File: src/rtl/mem_bus_arbiter_if.sv
// Bus bundle between the two masters, the arbiter and the shared slave.
// The arbiter takes modport "master" because it masters the slave bus; the environment uses "slave".
interface mem_bus_arbiter_if #(
    parameter int ADDR_WIDTH = 32,
    parameter int DATA_WIDTH = 32
);
    logic                  m0_rd, m0_wr, m0_ack;
    logic [ADDR_WIDTH-1:0] m0_addr;
    logic [DATA_WIDTH-1:0] m0_wdata, m0_rdata;
    logic                  m1_rd, m1_wr, m1_ack;
    logic [ADDR_WIDTH-1:0] m1_addr;
    logic [DATA_WIDTH-1:0] m1_wdata, m1_rdata;
    logic                  s_rd, s_wr, s_ack;
    logic [ADDR_WIDTH-1:0] s_addr;
    logic [DATA_WIDTH-1:0] s_wdata, s_rdata;
    logic [1:0]            grant;
`ifdef ARB_TIMEOUT_EN
    logic                  timeout;

    modport master (
        input  m0_rd, m0_wr, m0_addr, m0_wdata, m1_rd, m1_wr, m1_addr, m1_wdata, s_rdata, s_ack,
        output m0_rdata, m0_ack, m1_rdata, m1_ack, s_rd, s_wr, s_addr, s_wdata, grant, timeout
    );
    modport slave (
        output m0_rd, m0_wr, m0_addr, m0_wdata, m1_rd, m1_wr, m1_addr, m1_wdata, s_rdata, s_ack,
        input  m0_rdata, m0_ack, m1_rdata, m1_ack, s_rd, s_wr, s_addr, s_wdata, grant, timeout
    );
`else
    modport master (
        input  m0_rd, m0_wr, m0_addr, m0_wdata, m1_rd, m1_wr, m1_addr, m1_wdata, s_rdata, s_ack,
        output m0_rdata, m0_ack, m1_rdata, m1_ack, s_rd, s_wr, s_addr, s_wdata, grant
    );
    modport slave (
        output m0_rd, m0_wr, m0_addr, m0_wdata, m1_rd, m1_wr, m1_addr, m1_wdata, s_rdata, s_ack,
        input  m0_rdata, m0_ack, m1_rdata, m1_ack, s_rd, s_wr, s_addr, s_wdata, grant
    );
`endif
endinterface

File: src/rtl/mem_bus_arbiter.sv
// Two-master round-robin arbiter for the shared memory/MMIO slave; grant held until slave ack.
// Optional ARB_TIMEOUT_EN: force-completes a stalled access after TIMEOUT_CYCLES owner cycles.
module mem_bus_arbiter #(
    parameter int ADDR_WIDTH     = 32,
    parameter int DATA_WIDTH     = 32,
    parameter int TIMEOUT_CYCLES = 255
) (
    input  logic           clk,
    input  logic           reset,
    mem_bus_arbiter_if.master bus
);
    typedef enum logic [1:0] {IDLE, OWN0, OWN1} state_t;

    if (TIMEOUT_CYCLES < 1) begin : g_bad_timeout
        $error("TIMEOUT_CYCLES must be at least 1");
    end

    state_t     state_q;
    logic       last_q;
    logic [1:0] grant_q;
    logic       req0, req1, done0, done1;

    logic [ADDR_WIDTH-1:0] s_addr_d;
    logic [DATA_WIDTH-1:0] s_wdata_d, m0_rdata_d, m1_rdata_d;

    assign req0 = bus.m0_rd | bus.m0_wr;
    assign req1 = bus.m1_rd | bus.m1_wr;

`ifdef ARB_TIMEOUT_EN
    localparam int CNT_W = $clog2(TIMEOUT_CYCLES + 1);
    // Counter is cleared on entry, so the last allowed owner cycle sees TIMEOUT_CYCLES-1.
    localparam logic [CNT_W-1:0] CNT_LAST = CNT_W'(TIMEOUT_CYCLES - 1);
    logic [CNT_W-1:0] cnt_q;
    logic             tmo_hit;
    assign tmo_hit = (cnt_q == CNT_LAST) && !bus.s_ack;
`endif

    always_comb begin
        bus.s_rd    = 1'b0;
        bus.s_wr    = 1'b0;
        s_addr_d    = '0;
        s_wdata_d   = '0;
        bus.m0_ack  = 1'b0;
        bus.m1_ack  = 1'b0;
        m0_rdata_d  = '0;
        m1_rdata_d  = '0;
`ifdef ARB_TIMEOUT_EN
        bus.timeout = 1'b0;
`endif
        case (state_q)
            OWN0: begin
                bus.s_wr  = bus.m0_wr;
                bus.s_rd  = bus.m0_rd & ~bus.m0_wr;
                s_addr_d  = bus.m0_addr;
                s_wdata_d = bus.m0_wdata;
                if (bus.s_ack) begin
                    bus.m0_ack = 1'b1;
                    m0_rdata_d = bus.s_rdata;
                end
`ifdef ARB_TIMEOUT_EN
                else if (tmo_hit && req0) begin
                    bus.m0_ack  = 1'b1;
                    bus.timeout = 1'b1;
                end
`endif
            end
            OWN1: begin
                bus.s_wr  = bus.m1_wr;
                bus.s_rd  = bus.m1_rd & ~bus.m1_wr;
                s_addr_d  = bus.m1_addr;
                s_wdata_d = bus.m1_wdata;
                if (bus.s_ack) begin
                    bus.m1_ack = 1'b1;
                    m1_rdata_d = bus.s_rdata;
                end
`ifdef ARB_TIMEOUT_EN
                else if (tmo_hit && req1) begin
                    bus.m1_ack  = 1'b1;
                    bus.timeout = 1'b1;
                end
`endif
            end
            default: ;
        endcase
    end

    assign bus.s_addr   = s_addr_d;
    assign bus.s_wdata  = s_wdata_d;
    assign bus.m0_rdata = m0_rdata_d;
    assign bus.m1_rdata = m1_rdata_d;
    assign bus.grant    = grant_q;

    // An owner is released on completion or when it withdraws its request (abort).
    assign done0 = bus.m0_ack | ~req0;
    assign done1 = bus.m1_ack | ~req1;

    always_ff @(posedge clk or negedge reset) begin
        if (!reset) begin
            state_q <= IDLE;
            last_q  <= 1'b1;
            grant_q <= 2'b00;
`ifdef ARB_TIMEOUT_EN
            cnt_q   <= '0;
`endif
        end else begin
            case (state_q)
                IDLE: begin
`ifdef ARB_TIMEOUT_EN
                    cnt_q <= '0;
`endif
                    if (req0 && (!req1 || last_q)) begin
                        state_q <= OWN0;
                        grant_q <= 2'b01;
                    end else if (req1) begin
                        state_q <= OWN1;
                        grant_q <= 2'b10;
                    end
                end
                OWN0: begin
                    if (done0) begin
                        state_q <= IDLE;
                        last_q  <= 1'b0;
                        grant_q <= 2'b00;
                    end
`ifdef ARB_TIMEOUT_EN
                    else cnt_q <= cnt_q + 1'b1;
`endif
                end
                OWN1: begin
                    if (done1) begin
                        state_q <= IDLE;
                        last_q  <= 1'b1;
                        grant_q <= 2'b00;
                    end
`ifdef ARB_TIMEOUT_EN
                    else cnt_q <= cnt_q + 1'b1;
`endif
                end
                default: begin
                    state_q <= IDLE;
                    grant_q <= 2'b00;
                end
            endcase
        end
    end
endmodule

File: src/flat_wrapper.sv
// flat-port wrapper written by rule: the top's interface ports become plain ports
module mem_bus_arbiter_flat 
#(
    parameter int ADDR_WIDTH     = 32,
    parameter int DATA_WIDTH     = 32,
    parameter int TIMEOUT_CYCLES = 255
)
  (clk, reset, bus_m0_rd, bus_m0_wr, bus_m0_addr, bus_m0_wdata, bus_m1_rd, bus_m1_wr, bus_m1_addr, bus_m1_wdata, bus_s_rdata, bus_s_ack, bus_m0_rdata, bus_m0_ack, bus_m1_rdata, bus_m1_ack, bus_s_rd, bus_s_wr, bus_s_addr, bus_s_wdata, bus_grant);
  mem_bus_arbiter_if #(.ADDR_WIDTH(ADDR_WIDTH), .DATA_WIDTH(DATA_WIDTH)) bus_i ();
  input  logic clk;
  input  logic reset;
  input wire logic [$bits(bus_i.m0_rd)-1:0] bus_m0_rd;
  input wire logic [$bits(bus_i.m0_wr)-1:0] bus_m0_wr;
  input wire logic [$bits(bus_i.m0_addr)-1:0] bus_m0_addr;
  input wire logic [$bits(bus_i.m0_wdata)-1:0] bus_m0_wdata;
  input wire logic [$bits(bus_i.m1_rd)-1:0] bus_m1_rd;
  input wire logic [$bits(bus_i.m1_wr)-1:0] bus_m1_wr;
  input wire logic [$bits(bus_i.m1_addr)-1:0] bus_m1_addr;
  input wire logic [$bits(bus_i.m1_wdata)-1:0] bus_m1_wdata;
  input wire logic [$bits(bus_i.s_rdata)-1:0] bus_s_rdata;
  input wire logic [$bits(bus_i.s_ack)-1:0] bus_s_ack;
  output wire logic [$bits(bus_i.m0_rdata)-1:0] bus_m0_rdata;
  output wire logic [$bits(bus_i.m0_ack)-1:0] bus_m0_ack;
  output wire logic [$bits(bus_i.m1_rdata)-1:0] bus_m1_rdata;
  output wire logic [$bits(bus_i.m1_ack)-1:0] bus_m1_ack;
  output wire logic [$bits(bus_i.s_rd)-1:0] bus_s_rd;
  output wire logic [$bits(bus_i.s_wr)-1:0] bus_s_wr;
  output wire logic [$bits(bus_i.s_addr)-1:0] bus_s_addr;
  output wire logic [$bits(bus_i.s_wdata)-1:0] bus_s_wdata;
  output wire logic [$bits(bus_i.grant)-1:0] bus_grant;
  assign bus_i.m0_rd = bus_m0_rd;
  assign bus_i.m0_wr = bus_m0_wr;
  assign bus_i.m0_addr = bus_m0_addr;
  assign bus_i.m0_wdata = bus_m0_wdata;
  assign bus_i.m1_rd = bus_m1_rd;
  assign bus_i.m1_wr = bus_m1_wr;
  assign bus_i.m1_addr = bus_m1_addr;
  assign bus_i.m1_wdata = bus_m1_wdata;
  assign bus_i.s_rdata = bus_s_rdata;
  assign bus_i.s_ack = bus_s_ack;
  assign bus_m0_rdata = bus_i.m0_rdata;
  assign bus_m0_ack = bus_i.m0_ack;
  assign bus_m1_rdata = bus_i.m1_rdata;
  assign bus_m1_ack = bus_i.m1_ack;
  assign bus_s_rd = bus_i.s_rd;
  assign bus_s_wr = bus_i.s_wr;
  assign bus_s_addr = bus_i.s_addr;
  assign bus_s_wdata = bus_i.s_wdata;
  assign bus_grant = bus_i.grant;
  mem_bus_arbiter #(.ADDR_WIDTH(ADDR_WIDTH), .DATA_WIDTH(DATA_WIDTH), .TIMEOUT_CYCLES(TIMEOUT_CYCLES)) u_core (.clk(clk), .reset(reset), .bus(bus_i));
endmodule
File: config.mk
export PLATFORM = asap7
export DESIGN_NAME = mem_bus_arbiter_flat
export DESIGN_NICKNAME = d
export VERILOG_FILES = /design/src/rtl/mem_bus_arbiter_if.sv /design/src/rtl/mem_bus_arbiter.sv /design/src/flat_wrapper.sv
export SDC_FILE = /design/constraint.sdc
export NUM_CORES = 1
export LEC_CHECK = 0
export CELL_PAD_IN_SITES_DETAIL_PLACEMENT = 1
export CELL_PAD_IN_SITES_GLOBAL_PLACEMENT = 1
export CORE_MARGIN = 2
export CORE_UTILIZATION = 38
export CORNER = TC
export CTS_CLUSTER_DIAMETER = 10
export DETAILED_ROUTE_END_ITERATION = 10
export DONT_BUFFER_PORTS = 1
export PLACE_DENSITY_LB_ADDON = 0.1
export SETUP_SLACK_MARGIN = 40.0
export SKIP_LAST_GASP = 1
export SLEW_MARGIN = 5
export SYNTH_ARGS = -nofsm -noshare
export SYNTH_HDL_FRONTEND = slang
export SYNTH_SLANG_ARGS = --single-unit
File: constraint.sdc
# times in ps, capacitances in fF
create_clock -name clk -period 241 [get_ports clk]
set_input_delay 24.1 -clock clk [delete_from_list [all_inputs] [get_ports clk]]
set_output_delay 24.1 -clock clk [all_outputs]
set_load 5 [all_outputs]
# Word-level counts from Yosys, hierarchy flattened
# Cells that the tools add are included.
# Widths: inputs -> output; s select.
# totals
romBits	0
memories	0
ram_bits	0
wordCells	42
ff_bits	3
latchBits	0
output_inout_bits	134
inputBits	167
# op_classes
magnitude_cmp	0
div	0
reduce_logical	7
n_addsub	0
shifts	0
n_mul	0
muxes	18
n_eq_ne	5
bitwise	10
# ops
cell	n
$pmux 32 s2	2
$mux 32	3
$mux 2	4
$pmux 1 s2	3
$pmux 2 s3	1
$reduce_and 3->1	2
$mux 1	5
$ne 2x1->1 const B	2
$not 1->1	4
$or 1x1->1	4
$ne 3x1->1 const B	1
$and 1x1->1	2
$eq 2x1->1 const B	1
$eq 2x2->1 const B	1
$logic_not 2->1	1
$reduce_bool 2->1	1
$logic_and 1x1->1	1
$logic_not 1->1	1
$logic_or 1x1->1	1

# Depth between registers and ports, before layout
# Gate-level depths: netlist (run 1).
# depth
word_depth	6
ltp_mapped	5
depth_no_buf	3

# Least setup slack after synthesis (run 1)
# OpenSTA, ideal clock, no wires.
# synth_path
path_kind	reg-to-output
start	register u_core.state_q[1]
end	output port bus_m1_rdata[22]
stages_incl_launch_ff	5
slack_ps	9.9
t_required_ps	216.9
path_buffers	1
t_arrival_ps	207.0
cell_sequence	DFFASRHQNx1 > INVx4 > AND3x4 > BUFx3 > AND2x2
# synth_between
elab_chain_len	2
# synth_rtl
element	line_no	source
start: declaration	mem_bus_arbiter.sv:18	state_t state_q;
start signal: assignment	mem_bus_arbiter.sv:99	state_q <= IDLE;
start signal: assignment	mem_bus_arbiter.sv:112	state_q <= OWN0;
start signal: assignment	mem_bus_arbiter.sv:115	state_q <= OWN1;
$eq 2x2->1	mem_bus_arbiter.sv:50	case (state_q)
$mux 32	mem_bus_arbiter.sv:50	
end: declaration	flat_wrapper.sv:24	output wire logic [$bits(bus_i.m1_rdata)-1:0] bus_m1_rdata;
# Every way passes these cells.

# Worst setup path after layout (run 1)
# layout_path
start	register u_core.state_q[1]
end	output port bus_s_addr[15]
# layout_between
elab_chain_len	2
elab_cells_between_ends	3
cone_classes	eq/ne: 2; mux: 1
# layout_rtl
element	line_no	source
$eq 2x2->1 or $eq 2x1->1 (tied branches)	mem_bus_arbiter.sv:50	
$pmux 32 s2 *	mem_bus_arbiter.sv:50	
end: declaration	flat_wrapper.sv:28	output wire logic [$bits(bus_i.s_addr)-1:0] bus_s_addr;
# Mark *: on every way between the ends. The rest lies on a longest branch, timed or not.

==> results of run 1 <==
power groups by stage:
stage / Combinational (mW) / Clock (mW) / Sequential, mW
2_1_floorplan: 0.876 / 0 / 0.0389
3_3_place_gp: 0.861 / 0 / 0.0396
3_5_place_dp: 0.864 / 0 / 0.0398
4_1_cts: 1.06 / 0.0249 / 0.0302
5_1_grt: 1.18 / 0.0265 / 0.0306
6_report: 1.15 / 0.0254 / 0.0303
worst max-delay path, stage by stage, from the launching register on:
cell	delay (ps)
DFFASRHQNx1	59
BUFx6f	26
INVx5	11
AND2x6	32
BUFx12f	22
AO22x2	33
cell type report:
class	instances	area, µm²	share of cell area [%]
inverters	5	0.3499	1.112
well taps	52	1.516	4.819
tie cells	3	0.1312	0.4171
multi-input cells	155	22.57	71.73
flip-flops and latches	3	1.137	3.614
repair buffers	38	5.468	17.38
clock buffers	4	0.2916	0.9268
repair_timing:
item                                   CTS  global route
endpoints found under the hold margin    3             0
pin swaps                               50            42
setup endpoints to repair              133           135
setup buffers                           14             4
gates cloned                             9             8
hold buffers                             3             0
resized for setup                       45            23
flip-flops by register name (all words and copies together) (netlist names):
| name | flops |
|---|---|
| u_core.last_q | 1 |
| u_core.state_q | 2 |
cell usage in the layout, fill, tap and decap left out:
cell type and n:
DFFASRHQNx1 3, AO22x2 64, OR3x1 1, AND2x4 71
AND2x6 2, BUFx2 7, NOR3x1 1, BUFx6f 12
AND3x4 5, AO33x2 1, OA21x2 2, OA211x2 5
AO22x1 1, NOR2x1 1, BUFx3 12, INVx5 1
AOI21x1 1, BUFx4f 3, BUFx12f 8, INVx1 3
TIEHIx1 3, INVx6 1
how the worst min path moves through the flow:
stage / cells past startpoint / start / to
2_1_floorplan: 0 / reset / u_core.last_q
3_3_place_gp: 0 / reset / u_core.last_q
3_5_place_dp: 0 / reset / u_core.last_q
4_1_cts: 1 / bus_m0_rd / u_core.state_q[0]
5_1_grt: 1 / bus_m0_rd / u_core.state_q[0]
6_report: 1 / bus_m0_rd / u_core.state_q[0]
routing by layer:
| layer | GRT usage (%) | vias up | share of wire, % |
|---|---|---|---|
| M7 | 0 | - | 0 |
| M6 | 0 | 0 | 0 |
| M5 | 10.33 | 0 | 18 |
| M4 | 13.70 | 170 | 24 |
| M3 | 18.09 | 396 | 35 |
| M2 | 14.49 | 1069 | 22 |
| M1 | - | 724 | - |
per-stage QoR:
step,utilization (%),instances
floorplan,-,176
detailed placement,48.03,218
global placement,48.03,218
finish,61.48,260
CTS,57.64,248
global route,61.48,260
logic make-up after synthesis:
group / after synthesis / share of synthesized area [%]
simple gates: 71 / 32.18
other cells: 1 / 0.2122
flops: 3 / 5.516
compound gates: 74 / 49.29
buf+inv: 25 / 12.80
==> results.sh, run 1 <==
export IMPL_areaGrowthSynthToFinish_pct=52.62
export IMPL_reg2reg_slack_ps=19
export IMPL_track_usage_pct=11.13
export IMPL_synth_cells=174
export IMPL_p_leak_nw=38.65
export IMPL_cp_startpoint="u_core.state_q[1]"
export IMPL_viasPerCell=9.073
export IMPL_grt_pass1_vias=2241
export IMPL_synth_area_um2=20.62
export IMPL_rows=26
export IMPL_wl_per_cell_um=5.319
export IMPL_firstDrtPassIters=2
export IMPL_power_switching_uw=684.9
export IMPL_max_freq_ghz=4.038
export IMPL_wl_m4_um=336
export IMPL_hold_viol=0
export IMPL_start_kind="register"
export IMPL_n_antenna_cell=0
export IMPL_holdWs_ps=5.806
export IMPL_reg2reg_from="u_core.state_q[0]"
export IMPL_yosysUniqueCellTypes=20
export IMPL_drv_cap=0
export IMPL_io_buffers=0
export IMPL_slew_headroom_pct=81.44
export IMPL_dieArea_um2=129.2
export IMPL_synth_most_common_cell="AND2x2"
export IMPL_r2r_end="u_core.last_q"
export IMPL_fin_area_um2=31.46
export IMPL_grt_max_degree=23
export IMPL_cts_buffers=3
export IMPL_skew_ps=1.450
export IMPL_violations="setup timing"
export IMPL_ys_seq_area_share_pct=5.516
export IMPL_clkPwrFrac_pct=2.1
export IMPL_die_w_um=11.37
export IMPL_ant_nets=0
export IMPL_dp_worst_setup_slack_ps=-0.2664
export IMPL_worst_r2r_cell_count=7
export IMPL_clock_sinks=3
export IMPL_m3WireLength_um=487
export IMPL_place_area_um2=24.58
export IMPL_grt_ovfl_total=0
export IMPL_p_int_uw=522.0
export IMPL_drc=0
export IMPL_num_io_pins=301
export IMPL_drive_gt1_share_pct=93.27
export IMPL_cp_max_fo=11
export IMPL_htree_levels=1
export IMPL_worst_pin_slew_ps=59.40
export IMPL_tritoncts="done"
export IMPL_netlist_area_leader_share_pct=28.29
export IMPL_ir_drop_mv=5.977
export IMPL_p_per_area_nw_per_um2=38360
export IMPL_wl_m2_um=311
export IMPL_yosysWarningCount=1
export IMPL_fin_ws_ps=-6.669
export IMPL_drv_slew=0
export IMPL_ys_seq_elements=3
export IMPL_postSynth_asyncResetShare_pct=100.0
export IMPL_synthFlopType="DFFASRHQNx1"
export IMPL_core_um2=51.18
export IMPL_clk_pin_slew_ps=11
export IMPL_num_vias=2359
export IMPL_p_seq_share_pct=2.5
export IMPL_layout_nets=376
export IMPL_n_fill_cell=347
export IMPL_dp_hpwl_mm=1.119
export IMPL_post_route_min_period_ps=247.7
export IMPL_drt_total_wl_mm=1.383
export IMPL_p_total_mw=1.207
export IMPL_crit_arrival_ps=224
export IMPL_place_congestion=0.6144
export IMPL_crit_type="register to primary output"
export IMPL_cts_root_buf="BUFx2"
export IMPL_netlist_top_cells_count="64 x AND2x2, 40 x AO22x2, 25 x AO22x1"
export IMPL_min_period_over_period_pct=102.8
export IMPL_p_comb_share_pct=95.4
export IMPL_status="finished with violations"
export IMPL_hold_class="input pin to register"
export IMPL_endpoint="bus_s_addr[15]"
export IMPL_setup_viol=107
export IMPL_synth_avg_cell_area_um2=0.1185
export IMPL_start_util_pct=40.28
export IMPL_clock_latency_ps=35
export IMPL_grt_pass1_wl_mm=1.684
export IMPL_setup_tns_final_ps=-384.6
export IMPL_cp_end_kind="primary output"
export IMPL_cp_required_ps=217
export IMPL_switching_share_pct=56.75
export IMPL_yosysTopAreaCell="AO22x2"
export IMPL_grt_setup_unrepaired="yes"
export IMPL_clk_path_buf_depth=2
export IMPL_drt_iter0_drc=65
export IMPL_fp_dieH_um=11.37
export IMPL_synth_area_leaders="AO22x2 28%, AND2x2 27%, AO22x1 16%, BUFx6f 6.4%, DFFASRHQNx1 5.5%"
No activity file was read; power rests on OpenSTA's default activity.
==> run 2: changes to the inputs <==
--- a/config.mk
+++ b/config.mk
@@ -7,6 +7,7 @@
 export LEC_CHECK = 0
 export CELL_PAD_IN_SITES_DETAIL_PLACEMENT = 1
 export CELL_PAD_IN_SITES_GLOBAL_PLACEMENT = 1
+export CORE_ASPECT_RATIO = 1.4
 export CORE_MARGIN = 2
 export CORE_UTILIZATION = 38
 export CORNER = TC
==> run 2 against run 1 <==
The run still ends with setup timing unresolved; combinational power decreased by 6%; sequential power increased by 2%; cell area decreased by 2.1%; via count decreased by 3.6%; routed wire length increased by 3.8%; largest power group unchanged.
==> results.sh, run 2 (synthesized netlist as in run 1, its figures left out) <==
export IMPL_io_buffers=0
export IMPL_fp_dieH_um=12.72
export IMPL_clock_latency_ps=35
export IMPL_final_cells=258
export IMPL_post_route_min_period_ps=250.4
export IMPL_cp_end_kind="primary output"
export IMPL_track_usage_pct=12.25
export IMPL_min_period_over_period_pct=103.9
export IMPL_clk_path_buf_depth=2
export IMPL_crit_type="register to primary output"
export IMPL_clock_sinks=3
export IMPL_grt_pass1_vias=2401
export IMPL_drv_slew=0
export IMPL_largest_reg_flops=2
export IMPL_clk_pin_slew_ps=11
export IMPL_tritoncts="done"
export IMPL_dp_cells=230
export IMPL_grt_setup_unrepaired="yes"
export IMPL_hold_class="input pin to register"
export IMPL_firstDrtPassIters=2
export IMPL_top_regs="u_core.state_q x2, u_core.last_q x1"
export IMPL_largest_register="u_core.state_q"
export IMPL_num_vias=2274
export IMPL_layout_nets=364
export IMPL_violations="setup timing"
export IMPL_viasPerCell=8.814
export IMPL_die_w_um=10.23
export IMPL_dp_hpwl_mm=1.215
export IMPL_endpoint="bus_m1_rdata[2]"
export IMPL_cp_startpoint="u_core.state_q[1]"
export IMPL_status="finished with violations"
export IMPL_start_util_pct=40.01
export IMPL_drc=0
export IMPL_drt_total_wl_mm=1.436
export IMPL_r2r_end="u_core.state_q[1]"
export IMPL_reg2reg_slack_ps=26
export IMPL_ant_nets=0
export IMPL_slew_headroom_pct=88.00
export IMPL_p_per_area_nw_per_um2=36810
export IMPL_reg2reg_from="u_core.state_q[1]"
export IMPL_cts_buffers=3
export IMPL_fin_ws_ps=-9.422
export IMPL_grt_ovfl_total=0
export IMPL_p_leak_nw=39.23
export IMPL_start_kind="register"
export IMPL_drive_gt1_share_pct=93.37
export IMPL_n_antenna_cell=0
export IMPL_holdWs_ps=7.583
export IMPL_core_um2=51.53
export IMPL_max_freq_ghz=3.993
export IMPL_hold_viol=0
export IMPL_crit_arrival_ps=226
export IMPL_cts_root_buf="BUFx2"
export IMPL_worst_r2r_cell_count=7
export IMPL_cp_required_ps=217
export IMPL_wl_per_cell_um=5.566
export IMPL_grt_pass1_wl_mm=1.869
export IMPL_skew_ps=2.356
export IMPL_p_total_mw=1.134
export IMPL_layout_common_cells="65 x AND2x4, 65 x AO22x2, 14 x BUFx12f, 9 x BUFx6f, 8 x BUFx3"
export IMPL_place_congestion=0.6491
export IMPL_cp_max_fo=10
export IMPL_num_io_pins=301
export IMPL_setup_viol=109
export IMPL_areaGrowthSynthToFinish_pct=49.43
export IMPL_dieArea_um2=130.0
export IMPL_htree_levels=1
export IMPL_grt_max_degree=35
export IMPL_worst_pin_slew_ps=38.40
export IMPL_rows=31
export IMPL_drv_cap=0
export IMPL_dp_worst_setup_slack_ps=7.772
export IMPL_drt_iter0_drc=27
export IMPL_ir_drop_mv=4.622
## run 2: worst max-delay path, stage by stage, from the launching register on
cell         delay [ps]
DFFASRHQNx1          61
BUFx3                28
INVx4                 9
AND3x4               36
BUFx12f              26
AND2x4               25
## run 2: worst min path at each step
stage / start / end / slack, ps / cells after the start
after CTS: bus_m0_rd / u_core.state_q[0] / 7 / 1
after global placement: reset / u_core.last_q / -2 / 0
after global routing: bus_m0_rd / u_core.state_q[0] / 6 / 1
after detailed placement: reset / u_core.last_q / -2 / 0
final: bus_m0_rd / u_core.state_q[0] / 8 / 1
after floorplan: reset / u_core.last_q / -3 / 0
## run 2: metrics by stage
stage	area (µm²)	TNS, ps	util, %
2_1_floorplan	25.17	0	-
4_1_cts	30.03	-7.369	58.29
6_report	30.81	-534.0	59.79
3_5_place_dp	25.11	0	48.73
3_3_place_gp	25.11	0	48.73
5_1_grt	30.81	-1242	59.79
## run 2: cell type report
| type | count | area [µm²] |
|---|---|---|
| multi-input combinational | 147 | 21.21 |
| fill | 342 | 20.72 |
| sequential | 3 | 1.137 |
| clock buffer | 4 | 0.2916 |
| timing repair buffer | 34 | 5.905 |
| tap | 62 | 1.808 |
| inverter | 5 | 0.3208 |
| tie | 3 | 0.1312 |
## run 2: what timing repair did
action / in CTS / in global routing
pin swaps: 78 / 9
setup buffers: 7 / 1
gates resized for setup: 61 / 11
hold buffers: 3 / 0
cloned: 13 / 0
setup endpoints to repair: 133 / 134
endpoints found under the hold margin: 3 / 0
## run 2: metal layers
metal | routed length (µm) | vias up | GRT usage [%]
M7 | 0 | - | 0
M6 | 11 | 8 | 0.9809
M5 | 309 | 8 | 14.21
M4 | 326 | 191 | 15.18
M3 | 491 | 401 | 19.19
M2 | 297 | 976 | 13.74
M1 | - | 690 | -
## run 2: power by group
group | internal [mW] | total (mW) | switching [mW]
registers | 0.0255 | 0.0309 | 0.00548
clock network | 0.0165 | 0.0246 | 0.00808
logic | 0.439 | 1.08 | 0.639
